**config.mk**
```make
export PLATFORM = asap7
export DESIGN_NAME = pc_sequencer_flat
export DESIGN_NICKNAME = d
export VERILOG_FILES = /design/src/rtl/pc_sequencer_if.sv /design/src/rtl/pc_sequencer.sv /design/src/flat_wrapper.sv
export SDC_FILE = /design/constraint.sdc
export NUM_CORES = 1
export LEC_CHECK = 0
export BUFFER_PORTS_ARGS = -buffer_cell BUFx3_ASAP7_75t_R
export CAP_MARGIN = 20
export CELL_PAD_IN_SITES_DETAIL_PLACEMENT = 1
export CELL_PAD_IN_SITES_GLOBAL_PLACEMENT = 2
export CORE_MARGIN = 1.2
export CORE_UTILIZATION = 37
export CORNER = BC
export CTS_BUF_LIST = BUFx8_ASAP7_75t_R
export DETAILED_ROUTE_END_ITERATION = 10
export HOLD_SLACK_MARGIN = 2.0
export PLACE_DENSITY_LB_ADDON = 0.1
export SLEW_MARGIN = 20
export SYNTH_ARGS = -nofsm -noshare
export SYNTH_HDL_FRONTEND = slang
export SYNTH_SLANG_ARGS = --single-unit
```
**constraint.sdc**
```tcl
# times in ps, capacitances in fF
create_clock -name clk -period 280 [get_ports clk]
set_input_delay 0 -clock clk [delete_from_list [all_inputs] [get_ports clk]]
set_output_delay 0 -clock clk [all_outputs]
set_load 2 [all_outputs]
```
**src/rtl/pc_sequencer_if.sv**
```systemverilog
// Handshake and control bundle between pc_sequencer (master) and its datapath/memories (slave).
// SINGLE_STEP_EN adds the step input.
interface pc_sequencer_if #(
    parameter int CNT_W = 16
);
    logic             run;
    logic             imem_ready;
    logic             dmem_ready;
    logic [2:0]       op_class;
    logic             cond_true;
`ifdef SINGLE_STEP_EN
    logic             step;
`endif
    logic             imem_rd;
    logic             ir_load;
    logic             dmem_rd;
    logic             dmem_wr;
    logic             rf_we;
    logic [1:0]       pc_en;
    logic             halted;
    logic             fault;
    logic [2:0]       state;
    logic [CNT_W-1:0] instr_count;

    modport master (
`ifdef SINGLE_STEP_EN
        input  step,
`endif
        input  run, imem_ready, dmem_ready, op_class, cond_true,
        output imem_rd, ir_load, dmem_rd, dmem_wr, rf_we, pc_en,
        output halted, fault, state, instr_count
    );

    modport slave (
`ifdef SINGLE_STEP_EN
        output step,
`endif
        output run, imem_ready, dmem_ready, op_class, cond_true,
        input  imem_rd, ir_load, dmem_rd, dmem_wr, rf_we, pc_en,
        input  halted, fault, state, instr_count
    );
endinterface

```
**src/rtl/pc_sequencer.sv**
```systemverilog
// Multi-cycle fetch/decode/execute control FSM with memory-ready timeouts and a saturating
// retired-instruction counter. Optional SINGLE_STEP_EN adds step-by-step execution.
module pc_sequencer #(
    parameter int CNT_W    = 16,
    parameter int MAX_WAIT = 15
) (
    input  logic           clk,
    input  logic           reset,
    pc_sequencer_if.master bus
);
    typedef enum logic [2:0] {
        S_IDLE   = 3'd0,
        S_FETCH  = 3'd1,
        S_DECODE = 3'd2,
        S_EXEC   = 3'd3,
        S_MEM    = 3'd4,
        S_WB     = 3'd5,
        S_HALT   = 3'd6,
        S_FAULT  = 3'd7
    } state_e;

    localparam logic [1:0] PC_HOLD = 2'b00;
    localparam logic [1:0] PC_INC  = 2'b01;
    localparam logic [1:0] PC_LOAD = 2'b10;
    localparam logic [1:0] PC_ADD  = 2'b11;

    localparam logic [2:0] OP_ALU    = 3'b000;
    localparam logic [2:0] OP_LOAD   = 3'b001;
    localparam logic [2:0] OP_STORE  = 3'b010;
    localparam logic [2:0] OP_JUMP   = 3'b011;
    localparam logic [2:0] OP_BRANCH = 3'b100;
    localparam logic [2:0] OP_HALT   = 3'b101;

    // The stall that would bring the count up to MAX_WAIT is the one that faults.
    localparam logic [7:0] WAIT_LAST = 8'(MAX_WAIT - 1);

    state_e           state_q, state_d;
    logic [2:0]       opc_q, opc_d;
    logic [7:0]       wait_q, wait_d;
    logic [CNT_W-1:0] cnt_q, cnt_d;

    logic       imem_rd, ir_load, dmem_rd, dmem_wr, rf_we;
    logic [1:0] pc_en;
    logic       retire;
    logic       start;

`ifdef SINGLE_STEP_EN
    assign start = bus.run | bus.step;
`else
    assign start = bus.run;
`endif

    always_comb begin
        // NOTE: every signal written here gets a default first, so no latch is inferred.
        state_d = state_q;
        opc_d   = opc_q;
        wait_d  = wait_q;
        imem_rd = 1'b0;
        ir_load = 1'b0;
        dmem_rd = 1'b0;
        dmem_wr = 1'b0;
        rf_we   = 1'b0;
        pc_en   = PC_HOLD;

        unique case (state_q)
            S_IDLE: if (start) state_d = S_FETCH;
            S_FETCH: begin
                imem_rd = 1'b1;
                if (bus.imem_ready) begin
                    ir_load = 1'b1;
                    state_d = S_DECODE;
                end else if (wait_q == WAIT_LAST) begin
                    state_d = S_FAULT;
                end else begin
                    wait_d = wait_q + 8'd1;
                end
            end
            S_DECODE: begin
                opc_d   = bus.op_class;
                state_d = S_EXEC;
            end
            S_EXEC: begin
                unique case (opc_q)
                    OP_ALU:            state_d = S_WB;
                    OP_LOAD, OP_STORE: state_d = S_MEM;
                    OP_JUMP: begin
                        pc_en   = PC_LOAD;
                        state_d = S_FETCH;
                    end
                    OP_BRANCH: begin
                        pc_en   = bus.cond_true ? PC_ADD : PC_INC;
                        state_d = S_FETCH;
                    end
                    OP_HALT:           state_d = S_HALT;
                    default:           state_d = S_FAULT;
                endcase
            end
            S_MEM: begin
                dmem_rd = (opc_q == OP_LOAD);
                dmem_wr = (opc_q != OP_LOAD);
                if (bus.dmem_ready) begin
                    if (opc_q == OP_LOAD) begin
                        state_d = S_WB;
                    end else begin
                        pc_en   = PC_INC;
                        state_d = S_FETCH;
                    end
                end else if (wait_q == WAIT_LAST) begin
                    state_d = S_FAULT;
                end else begin
                    wait_d = wait_q + 8'd1;
                end
            end
            S_WB: begin
                rf_we   = 1'b1;
                pc_en   = PC_INC;
                state_d = S_FETCH;
            end
            S_HALT: begin
                if (start) begin
                    pc_en   = PC_INC;
                    state_d = S_FETCH;
                end
            end
            S_FAULT: ;
        endcase

`ifdef SINGLE_STEP_EN
        // A nonzero pc_en on the way to FETCH marks a retirement; without run, park in IDLE.
        if (state_d == S_FETCH && pc_en != PC_HOLD && !bus.run) state_d = S_IDLE;
`endif

        if (state_d != state_q) wait_d = '0;

        retire = (pc_en != PC_HOLD) || (state_q == S_EXEC && opc_q == OP_HALT);
        cnt_d  = (retire && !(&cnt_q)) ? cnt_q + CNT_W'(1) : cnt_q;

        if (reset) begin
            imem_rd = 1'b0;
            ir_load = 1'b0;
            dmem_rd = 1'b0;
            dmem_wr = 1'b0;
            rf_we   = 1'b0;
            pc_en   = PC_HOLD;
        end
    end

    always_ff @(posedge clk) begin
        // NOTE: non-blocking assignments so every flop updates from pre-edge values.
        if (reset) begin
            state_q <= S_IDLE;
            opc_q   <= '0;
            wait_q  <= '0;
            cnt_q   <= '0;
        end else begin
            state_q <= state_d;
            opc_q   <= opc_d;
            wait_q  <= wait_d;
            cnt_q   <= cnt_d;
        end
    end

    assign bus.imem_rd     = imem_rd;
    assign bus.ir_load     = ir_load;
    assign bus.dmem_rd     = dmem_rd;
    assign bus.dmem_wr     = dmem_wr;
    assign bus.rf_we       = rf_we;
    assign bus.pc_en       = pc_en;
    assign bus.halted      = (state_q == S_HALT);
    assign bus.fault       = (state_q == S_FAULT);
    assign bus.state       = state_q;
    assign bus.instr_count = cnt_q;
endmodule

```
**src/flat_wrapper.sv**
```systemverilog
// flat-port wrapper written by rule: the top's interface ports become plain ports
module pc_sequencer_flat 
#(
    parameter int CNT_W    = 16,
    parameter int MAX_WAIT = 15
)
  (clk, reset, bus_run, bus_imem_ready, bus_dmem_ready, bus_op_class, bus_cond_true, bus_imem_rd, bus_ir_load, bus_dmem_rd, bus_dmem_wr, bus_rf_we, bus_pc_en, bus_halted, bus_fault, bus_state, bus_instr_count);
  pc_sequencer_if #(.CNT_W(CNT_W)) bus_i ();
  input  logic clk;
  input  logic reset;
  input wire logic [$bits(bus_i.run)-1:0] bus_run;
  input wire logic [$bits(bus_i.imem_ready)-1:0] bus_imem_ready;
  input wire logic [$bits(bus_i.dmem_ready)-1:0] bus_dmem_ready;
  input wire logic [$bits(bus_i.op_class)-1:0] bus_op_class;
  input wire logic [$bits(bus_i.cond_true)-1:0] bus_cond_true;
  output wire logic [$bits(bus_i.imem_rd)-1:0] bus_imem_rd;
  output wire logic [$bits(bus_i.ir_load)-1:0] bus_ir_load;
  output wire logic [$bits(bus_i.dmem_rd)-1:0] bus_dmem_rd;
  output wire logic [$bits(bus_i.dmem_wr)-1:0] bus_dmem_wr;
  output wire logic [$bits(bus_i.rf_we)-1:0] bus_rf_we;
  output wire logic [$bits(bus_i.pc_en)-1:0] bus_pc_en;
  output wire logic [$bits(bus_i.halted)-1:0] bus_halted;
  output wire logic [$bits(bus_i.fault)-1:0] bus_fault;
  output wire logic [$bits(bus_i.state)-1:0] bus_state;
  output wire logic [$bits(bus_i.instr_count)-1:0] bus_instr_count;
  assign bus_i.run = bus_run;
  assign bus_i.imem_ready = bus_imem_ready;
  assign bus_i.dmem_ready = bus_dmem_ready;
  assign bus_i.op_class = bus_op_class;
  assign bus_i.cond_true = bus_cond_true;
  assign bus_imem_rd = bus_i.imem_rd;
  assign bus_ir_load = bus_i.ir_load;
  assign bus_dmem_rd = bus_i.dmem_rd;
  assign bus_dmem_wr = bus_i.dmem_wr;
  assign bus_rf_we = bus_i.rf_we;
  assign bus_pc_en = bus_i.pc_en;
  assign bus_halted = bus_i.halted;
  assign bus_fault = bus_i.fault;
  assign bus_state = bus_i.state;
  assign bus_instr_count = bus_i.instr_count;
  pc_sequencer #(.CNT_W(CNT_W), .MAX_WAIT(MAX_WAIT)) u_core (.clk(clk), .reset(reset), .bus(bus_i));
endmodule
```
==> results of run 1 <==
metal layers:
| metal | GRT usage [%] | wire length (microns) |
|---|---|---|
| M7 | 0 | 0 |
| M6 | 0 | 0 |
| M5 | 1.74 | 18 |
| M4 | 2.51 | 45 |
| M3 | 11.1 | 281 |
| M2 | 14.0 | 268 |
area by class of cell:
cell class | count | area share, %
sequential | 30 | 24.5
inverter | 29 | 3.59
clock buffer | 6 | 2.94
tap | 64 | 5.22
timing repair buffer | 53 | 12.7
multi-input combinational | 166 | 50.6
clock inverter | 2 | 0.408
through the flow:
step | instances | setup WS, ps | hold slack [ps] | utilization [%] | area (sq um)
after floorplan | 244 | 61.1 | 11.1 | - | 29.7
after global placement | 332 | 46.2 | 14.5 | 43.9 | 33.8
after detailed placement | 332 | 42.7 | 14.5 | 43.9 | 33.8
after CTS | 350 | 47.4 | 7.17 | 46.4 | 35.7
after global routing | 350 | 41.1 | 8.21 | 46.4 | 35.7
final | 350 | 46.3 | 8.24 | 46.4 | 35.7
logic make-up after synthesis:
kind of cell	synth area share (%)
xor gates and xnor gates	3.79
buffers and inverters	9.49
and+or+nand+nor	33.8
DFF	29.5
AOI/OAI and AO/OA	23.5
layout by cell type, fill, tap and decap left out, drive strengths merged:
master	synthesis	routed
AND2	14	14
AND3	11	11
AND4	5	5
AND5	3	3
AO21	5	5
AO211	1	1
AO221	1	1
AO31	1	1
AO32	1	1
AOI21	6	6
BUF	19	59
DFFHQN	30	30
INV	29	31
NAND2	15	15
NOR2	7	7
NOR3	3	3
OA21	6	6
OA211	19	19
OA221	1	1
OA222	1	1
OA31	1	1
OAI21	14	14
OR2	4	4
OR3	21	21
OR4	14	14
OR5	5	5
XNOR2	1	1
XOR2	6	6
power breakdown:
part	switching [W]	leakage, nW	total, W	internal, W
clock network	0.0000660	1.01	0.000166	0.0000999
registers	0.00000563	4.94	0.000172	0.000166
logic	0.0000323	18.1	0.0000624	0.0000300
total	0.000104	24.1	0.000400	0.000296
final timing paths:
path	startpoint	end	slack, ps	cells after the start
max	u_core.bus.state[1]	u_core.wait_q[0]	46	6
min	bus_op_class[2]	u_core.opc_q[2]	8	4
max reg2reg	u_core.bus.state[1]	u_core.wait_q[0]	46	6
min reg2reg	u_core.bus.instr_count[15]	u_core.bus.instr_count[15]	39	1
worst min-delay path: stages:
cell and delay, ps:
BUFx2 10, BUFx3 11, BUFx2 12, OA211x2 21
sequential cells by signal, summed over array words and instances, names as in the netlist:
| name | cells |
|---|---|
| u_core.bus.instr_count | 16 |
| u_core.wait_q | 8 |
| u_core.bus.state | 3 |
| u_core.opc_q | 3 |
timing repair:
item                       in CTS  in global routing
hold buffers                   10                  0
setup endpoints to repair       0                  0
hold endpoints to repair        7                  0
==> results.yml, run 1 <==
synthesis:
  synthTopCellsByCount: "DFFHQNx1, INVx1, OA211x2"
  synth.area.top_cells: "DFFHQNx1, OA211x2, OAI21x1"
  synthArstFlopShare_pct: 0
  synth_nets: 253
  ys_seq_area_share_pct: 29.5
  ys_dominant_reg_cell: "DFFHQNx1"
  synth.top_cell.area_share_pct: 29.5
  yosysUniqueCellTypes: 38
  ys_ff_latch: 30
  synth_top_cell_by_area: "DFFHQNx1"
  syn_area_sq_um: 29.7
  ys.warnings.count: 1
  synth_area_per_cell_sq_um: 0.122
  synthCells: 244
  synth.most_common_cell: "DFFHQNx1"
routing:
  ant_nets: 0
  drc_errors: 0
  drtPass1Iterations: 3
  first_iter_violations: 70
  routed_via_density: 6.45
  wl_per_cell_microns: 1.75
  dr_total_vias: 2257
  wl_microns: 613
critical_path:
  cpLargestDelayFamily: "compound AO/OA/AOI/OAI gates"
  criticalPathCategory: "reg -> reg"
  cpMostUsedCell: "OA211x2"
  crit_path_start_kind: "flip-flop"
  path_cells: "INVx2 > OA211x2 > OA222x2 > XNOR2x2 > AND4x2 > OA211x2"
  crit_path_max_incr_delay_ps: 64
  cp.buffers_inverters: 1
  arrival_ps: 262
  slowest_stage: "DFFHQNx1"
  cp_max_fo: 14
  crit_path_end_kind: "flip-flop"
  required_ps: 308
pwr:
  ir_worst_vdd_v: 0.00289
  total_power_w: 0.000400
  power.leakage_nw: 24.1
  p_per_area_nw_per_um2: 11200
run:
  maxCapViolCount: 0
finish:
  synthToLayoutAreaGrowth_pct: 20.5
  final_nets: 294
  multi_input_area_sq_um: 18.1
  regArea_sq_um: 8.75
  fillers: 536
  num_antenna_cells: 0
  drive_above_1_share_pct: 45.1
global_routing:
  grt_max_degree: 30
  grt_pass1_wl_microns: 1000
  grt_usage_pct: 6.01
  grt-ovfl-total: 0
  grt_pass1_vias: 2178
clocking:
  cts_buffers: 5
  clkLatencyLatePin_ps: 36
  clk_pin_slew_worst_paths_ps: 11
  cts_sinks: 30
  cts_tree: "built"
  cts-root-buf: "BUFx8"
  cts.path.max_buffers: 2
  ctsResizeCount: 0
  cts_setup_buffers: 0
  h-tree-depth: 2
die:
  rows: 32
  dieArea_sq_um: 129
  fp.dieW_microns: 11.4
  coreArea_sq_um: 77.0
  initial_utilization_pct: 38.5
  die_y_microns: 11.4
  num_io_pins: 37
timing:
  skew_ps: 1.59
  max_slew_margin_pct: 76.5
  rsz0062_at_grt: "false"
  setup_viol: 0
  fin_crit_sh_pct: 83.5
  fmax_mhz: 4280
  fin_crit_ps: 234
  hold_viol: 0
  tightest_slew_ps: 75.3
  maxSlewViolCount: 0
  fin_setup_tns_ps: 0
placed_design:
  io_buffers: 36
  gp_congestion: 0.522
  dp.final_hpwl_microns: 446
status:
  status: "finished, final reports clean"
min_path:
  min_path_type: "in -> reg"
No activity file was read; power rests on OpenSTA's default activity.
==> inputs of run 2 (changes only) <==
==> constraint.sdc (replaced) <==
# times in ps, capacitances in fF
create_clock -name clk -period 240 [get_ports clk]
set_input_delay 0 -clock clk [delete_from_list [all_inputs] [get_ports clk]]
set_output_delay 0 -clock clk [all_outputs]
set_load 2 [all_outputs]
==> results.yml, run 2 (synthesized netlist as in run 1, its figures left out) <==
status:
  status: "finished, final reports clean"
global_routing:
  grt_pass1_vias: 2312
  grt_usage_pct: 6.09
  grt-ovfl-total: 0
  grt_max_degree: 30
  grt_pass1_wl_microns: 1020
routing:
  m4_length_microns: 45
  first_iter_violations: 91
  dr_total_vias: 2363
  wl_m3_microns: 299
  routed_via_density: 6.58
  wl_microns: 625
  wl_per_cell_microns: 1.74
  drtPass1Iterations: 3
  ant_nets: 0
  drc_errors: 0
  wirelength_m2_microns: 263
finish:
  num_antenna_cells: 0
  final_nets: 303
  largest_register_ffs: 16
  synthToLayoutAreaGrowth_pct: 23.5
  final_common_cell: "BUFx3"
  multi_input_area_sq_um: 18.1
  final_cell_mix: "BUFx3, DFFHQNx1, INVx1"
  regArea_sq_um: 8.75
  fillers: 535
  drive_above_1_share_pct: 46.8
timing:
  max_slew_margin_pct: 83.4
  rsz0062_at_grt: "false"
  fin_setup_tns_ps: 0
  fin_crit_ps: 223
  skew_ps: 1.58
  setup_viol: 0
  hold_viol: 0
  maxSlewViolCount: 0
  fin_crit_sh_pct: 93.1
  fmax_mhz: 4480
  tightest_slew_ps: 53.2
pwr:
  power.leakage_nw: 25.6
  combPwrFrac_pct: 17.0
  total_power_w: 0.000471
  intPower_w: 0.000349
  switching_share_pct: 26.0
  clockPowerShare_pct: 41.1
  ir_worst_vdd_v: 0.00456
  pwr-share-seq_pct: 41.8
  p_per_area_nw_per_um2: 12900
  p_switching_w: 0.000122
clocking:
  cts.path.max_buffers: 2
  cts_sinks: 30
  ctsResizeCount: 0
  cts_tree: "built"
  clkLatencyLatePin_ps: 36
  cts-root-buf: "BUFx8"
  clk_pin_slew_worst_paths_ps: 11
  cts_buffers: 5
  h-tree-depth: 2
min_path:
  hp-start: "bus_op_class[2]"
  min_path_type: "in -> reg"
  whs_path_depth: 4
  min_to: "u_core.opc_q[2]"
die:
  coreArea_sq_um: 77.0
  num_io_pins: 37
  fp.dieW_microns: 11.4
  dieArea_sq_um: 129
  die_y_microns: 11.4
  initial_utilization_pct: 38.5
  rows: 32
critical_path:
  cp_max_fo: 29
  cp-startpoint: "u_core.bus.state[2]"
  crit_path_end_kind: "flip-flop"
  required_ps: 272
  reg2reg_depth: 7
  ff2ff_setup_slack_ps: 17
  criticalPathCategory: "reg -> reg"
  arrival_ps: 256
  crit-reg2reg-launch: "u_core.bus.state[2]"
  reg2reg_to: "u_core.bus.instr_count[8]"
  crit_path_start_kind: "flip-flop"
placed_design:
  io_buffers: 36
  dp.final_hpwl_microns: 460
  gp_congestion: 0.511
run:
  maxCapViolCount: 0
## run 2: cell types whose count changed in the layout (fill, tap and decap cells not counted), sizes merged
cell | previous run | this run
BUF | 59 | 68
## run 2: how the worst max path moves through the flow
stage | endpoint | slack (ps) | depth (start not counted)
after global routing | u_core.bus.instr_count[8] | 9 | 7
after global placement | u_core.bus.instr_count[10] | 18 | 6
after floorplan | u_core.wait_q[0] | 21 | 7
after CTS | u_core.bus.instr_count[10] | 23 | 6
after detailed placement | u_core.bus.instr_count[10] | 18 | 6
final | u_core.bus.instr_count[8] | 17 | 7
## run 2: worst max-delay path, stage by stage, from the launching register on
cell,delay (ps)
DFFHQNx1,40
INVx1,28
AND4x1,29
AO221x1,27
NOR3x1,13
BUFx6f,21
OR5x1,36
AND3x1,13
## run 2: cell type report
type                    count  area share, %
multi-input cells         166           49.4
inverters                  29           3.50
clock buffers               6           2.87
repair buffers             62           14.9
flip-flops and latches     30           23.9
well taps                  64           5.09
clock inverters             2          0.398
## run 2: through the flow
step / hold WS, ps / instance area [sq um] / utilization, % / instances / setup WS, ps
after floorplan: 11.1 / 29.7 / - / 244 / 21.1
after global placement: 15.0 / 34.7 / 45.1 / 341 / 18.1
after global routing: 7.05 / 36.6 / 47.6 / 359 / 9.01
final: 7.70 / 36.6 / 47.6 / 359 / 16.6
after CTS: 6.75 / 36.6 / 47.6 / 359 / 23.4
after detailed placement: 14.9 / 34.7 / 45.1 / 341 / 17.7
## run 2: timing repair
action	CTS	global route
setup buffers	0	0
setup endpoints to repair	0	0
hold endpoints to repair	7	0
hold buffers	10	0
## run 2: power groups by stage
stage          registers [W]   logic, W  clock network (W)
2_1_floorplan       0.000202  0.0000607                  0
3_3_place_gp        0.000203  0.0000770                  0
3_5_place_dp        0.000203  0.0000770                  0
4_1_cts             0.000197  0.0000809           0.000197
5_1_grt             0.000197  0.0000843           0.000203
6_report            0.000197  0.0000803           0.000194
## run 2: metal layers
| metal | GRT usage [%] | vias up | share of wire [%] |
|---|---|---|---|
| M7 | 0 | - | 0 |
| M6 | 0 | 0 | 0 |
| M5 | 1.71 | 0 | 2.6 |
| M4 | 2.44 | 20 | 7.2 |
| M3 | 12.2 | 69 | 48 |
| M2 | 13.2 | 1306 | 42 |
| M1 | - | 968 | - |
==> inputs of run 3 (changes only) <==
--- a/config.mk
+++ b/config.mk
@@ -15,7 +15,7 @@
 export CTS_BUF_LIST = BUFx8_ASAP7_75t_R
 export DETAILED_ROUTE_END_ITERATION = 10
 export HOLD_SLACK_MARGIN = 2.0
-export PLACE_DENSITY_LB_ADDON = 0.1
+export PLACE_DENSITY_LB_ADDON = 0.05
 export SLEW_MARGIN = 20
 export SYNTH_ARGS = -nofsm -noshare
 export SYNTH_HDL_FRONTEND = slang
==> results.yml, run 3 (synthesized netlist as in run 1, its figures left out) <==
pwr:
  clockPowerShare_pct: 40.4
  combPwrFrac_pct: 17.3
  ir_worst_vdd_v: 0.00445
  intPower_w: 0.000347
  p_per_area_nw_per_um2: 12700
  power.leakage_nw: 25.9
  pwr-share-seq_pct: 42.4
  switching_share_pct: 25.5
  p_switching_w: 0.000119
global_routing:
  grt-ovfl-total: 0
  grt_usage_pct: 6.32
  grt_pass1_vias: 2257
  grt_use_m2_pct: 14.2
  grt_use_m3_pct: 12.8
  gr-max-usage-layer: "M2"
  m4_usage_pct: 2.25
  grt_max_degree: 30
  grt_pass1_wl_microns: 1050
clocking:
  clk_pin_slew_worst_paths_ps: 11
  cts_sinks: 30
  cts_setup_buffers: 0
  ctsResizeCount: 0
  h-tree-depth: 2
  cts.path.max_buffers: 2
  clkLatencyLatePin_ps: 36
  cts_tree: "built"
  cts_hold_buf: 10
  cts_buffers: 5
  cts-root-buf: "BUFx8"
die:
  rows: 32
  dieArea_sq_um: 129
  initial_utilization_pct: 38.5
  die_y_microns: 11.4
  num_io_pins: 37
  fp.dieW_microns: 11.4
  coreArea_sq_um: 77.0
finish:
  final-instance-count-excl-fill: 359
  drive_above_1_share_pct: 46.8
  num_antenna_cells: 0
  synthToLayoutAreaGrowth_pct: 23.8
  final_nets: 304
  fillers: 535
  final_cell_mix: "BUFx3, DFFHQNx1, INVx1"
  largest_register_ffs: 16
  final_common_cell: "BUFx3"
  multi_input_area_sq_um: 18.1
  regArea_sq_um: 8.75
placed_design:
  gp_congestion: 0.518
  dp.final_hpwl_microns: 465
  io_buffers: 36
  dp.cells: 342
critical_path:
  required_ps: 267
  criticalPathCategory: "reg -> reg"
  ff2ff_setup_slack_ps: 22
  crit_path_start_kind: "flip-flop"
  crit_path_end_kind: "flip-flop"
  arrival_ps: 245
  cp_max_fo: 29
  reg2reg_to: "u_core.bus.instr_count[6]"
  crit-reg2reg-launch: "u_core.bus.state[2]"
  cp-startpoint: "u_core.bus.state[2]"
  reg2reg_depth: 7
  crit_end: "u_core.bus.instr_count[6]"
timing:
  max_slew_margin_pct: 83.5
  skew_ps: 1.92
  tightest_slew_ps: 52.7
  maxSlewViolCount: 0
  fmax_mhz: 4590
  hold_viol: 0
  fin_crit_ps: 218
  fin_setup_tns_ps: 0
  setup_viol: 0
  rsz0062_at_grt: "false"
  fin_crit_sh_pct: 90.8
routing:
  dr_total_vias: 2340
  first_iter_violations: 58
  wirelength_m2_microns: 269
  ant_nets: 0
  drc_errors: 0
  wl_m3_microns: 307
  wl_microns: 638
  drtPass1Iterations: 4
  wl_per_cell_microns: 1.78
  routed_via_density: 6.52
  m4_length_microns: 45
run:
  maxCapViolCount: 0
min_path:
  min_path_type: "in -> reg"
  hp-start: "bus_op_class[2]"
  whs_path_depth: 4
status:
  status: "finished, final reports clean"
==> run 3: stage by stage <==
| stage | hold WS [ps] | util (%) | cell area (sq um) | worst slack (ps) | total power, W |
|---|---|---|---|---|---|
| global route | 8.53 | 47.7 | 36.7 | 16.3 | 0.000478 |
| CTS | 7.40 | 47.7 | 36.7 | 22.9 | 0.000469 |
| finish | 9.07 | 47.7 | 36.7 | 22.2 | 0.000466 |
| global placement | 15.0 | 45.3 | 34.9 | 17.8 | 0.000280 |
| floorplan | 11.1 | - | 29.7 | 21.1 | 0.000262 |
| detailed placement | 15.5 | 45.3 | 34.9 | 17.7 | 0.000280 |
==> run 3: routing by layer <==
layer	vias to the layer above	part of all wire [%]
M1	969	-
M3	88	48
M6	0	0
M2	1264	42
M5	0	2.5
M4	19	7.1
M7	-	0
==> run 3: critical path, stage by stage (launching register included) <==
cell	delay [ps]
DFFHQNx1	44
INVx1	26
AND4x1	28
AO221x1	28
NOR3x1	13
BUFx6f	23
OR4x1	32
NAND2x1	8
==> run 3: layout make-up <==
class	instances	area share (%)
multi-input cells	166	49.3
flip-flops and latches	30	23.8
repair buffers	63	15.3
well taps	64	5.08
inverters	29	3.49
clock buffers	6	2.86
clock inverters	1	0.199
==> run 3: worst min path at each step <==
| stage | slack (ps) | to |
|---|---|---|
| 6_report | 9 | u_core.opc_q[2] |
| 5_1_grt | 9 | u_core.opc_q[2] |
| 4_1_cts | 7 | u_core.opc_q[2] |
| 3_5_place_dp | 16 | u_core.bus.instr_count[15] |
| 3_3_place_gp | 15 | u_core.bus.instr_count[15] |
| 2_1_floorplan | 11 | u_core.opc_q[0] |
==> run 3: power groups by stage <==
stage / clock network (W) / logic [W] / registers [W]
2_1_floorplan: 0 / 0.0000607 / 0.000202
3_3_place_gp: 0 / 0.0000774 / 0.000203
3_5_place_dp: 0 / 0.0000770 / 0.000203
4_1_cts: 0.000190 / 0.0000809 / 0.000198
5_1_grt: 0.000196 / 0.0000846 / 0.000198
6_report: 0.000188 / 0.0000805 / 0.000198
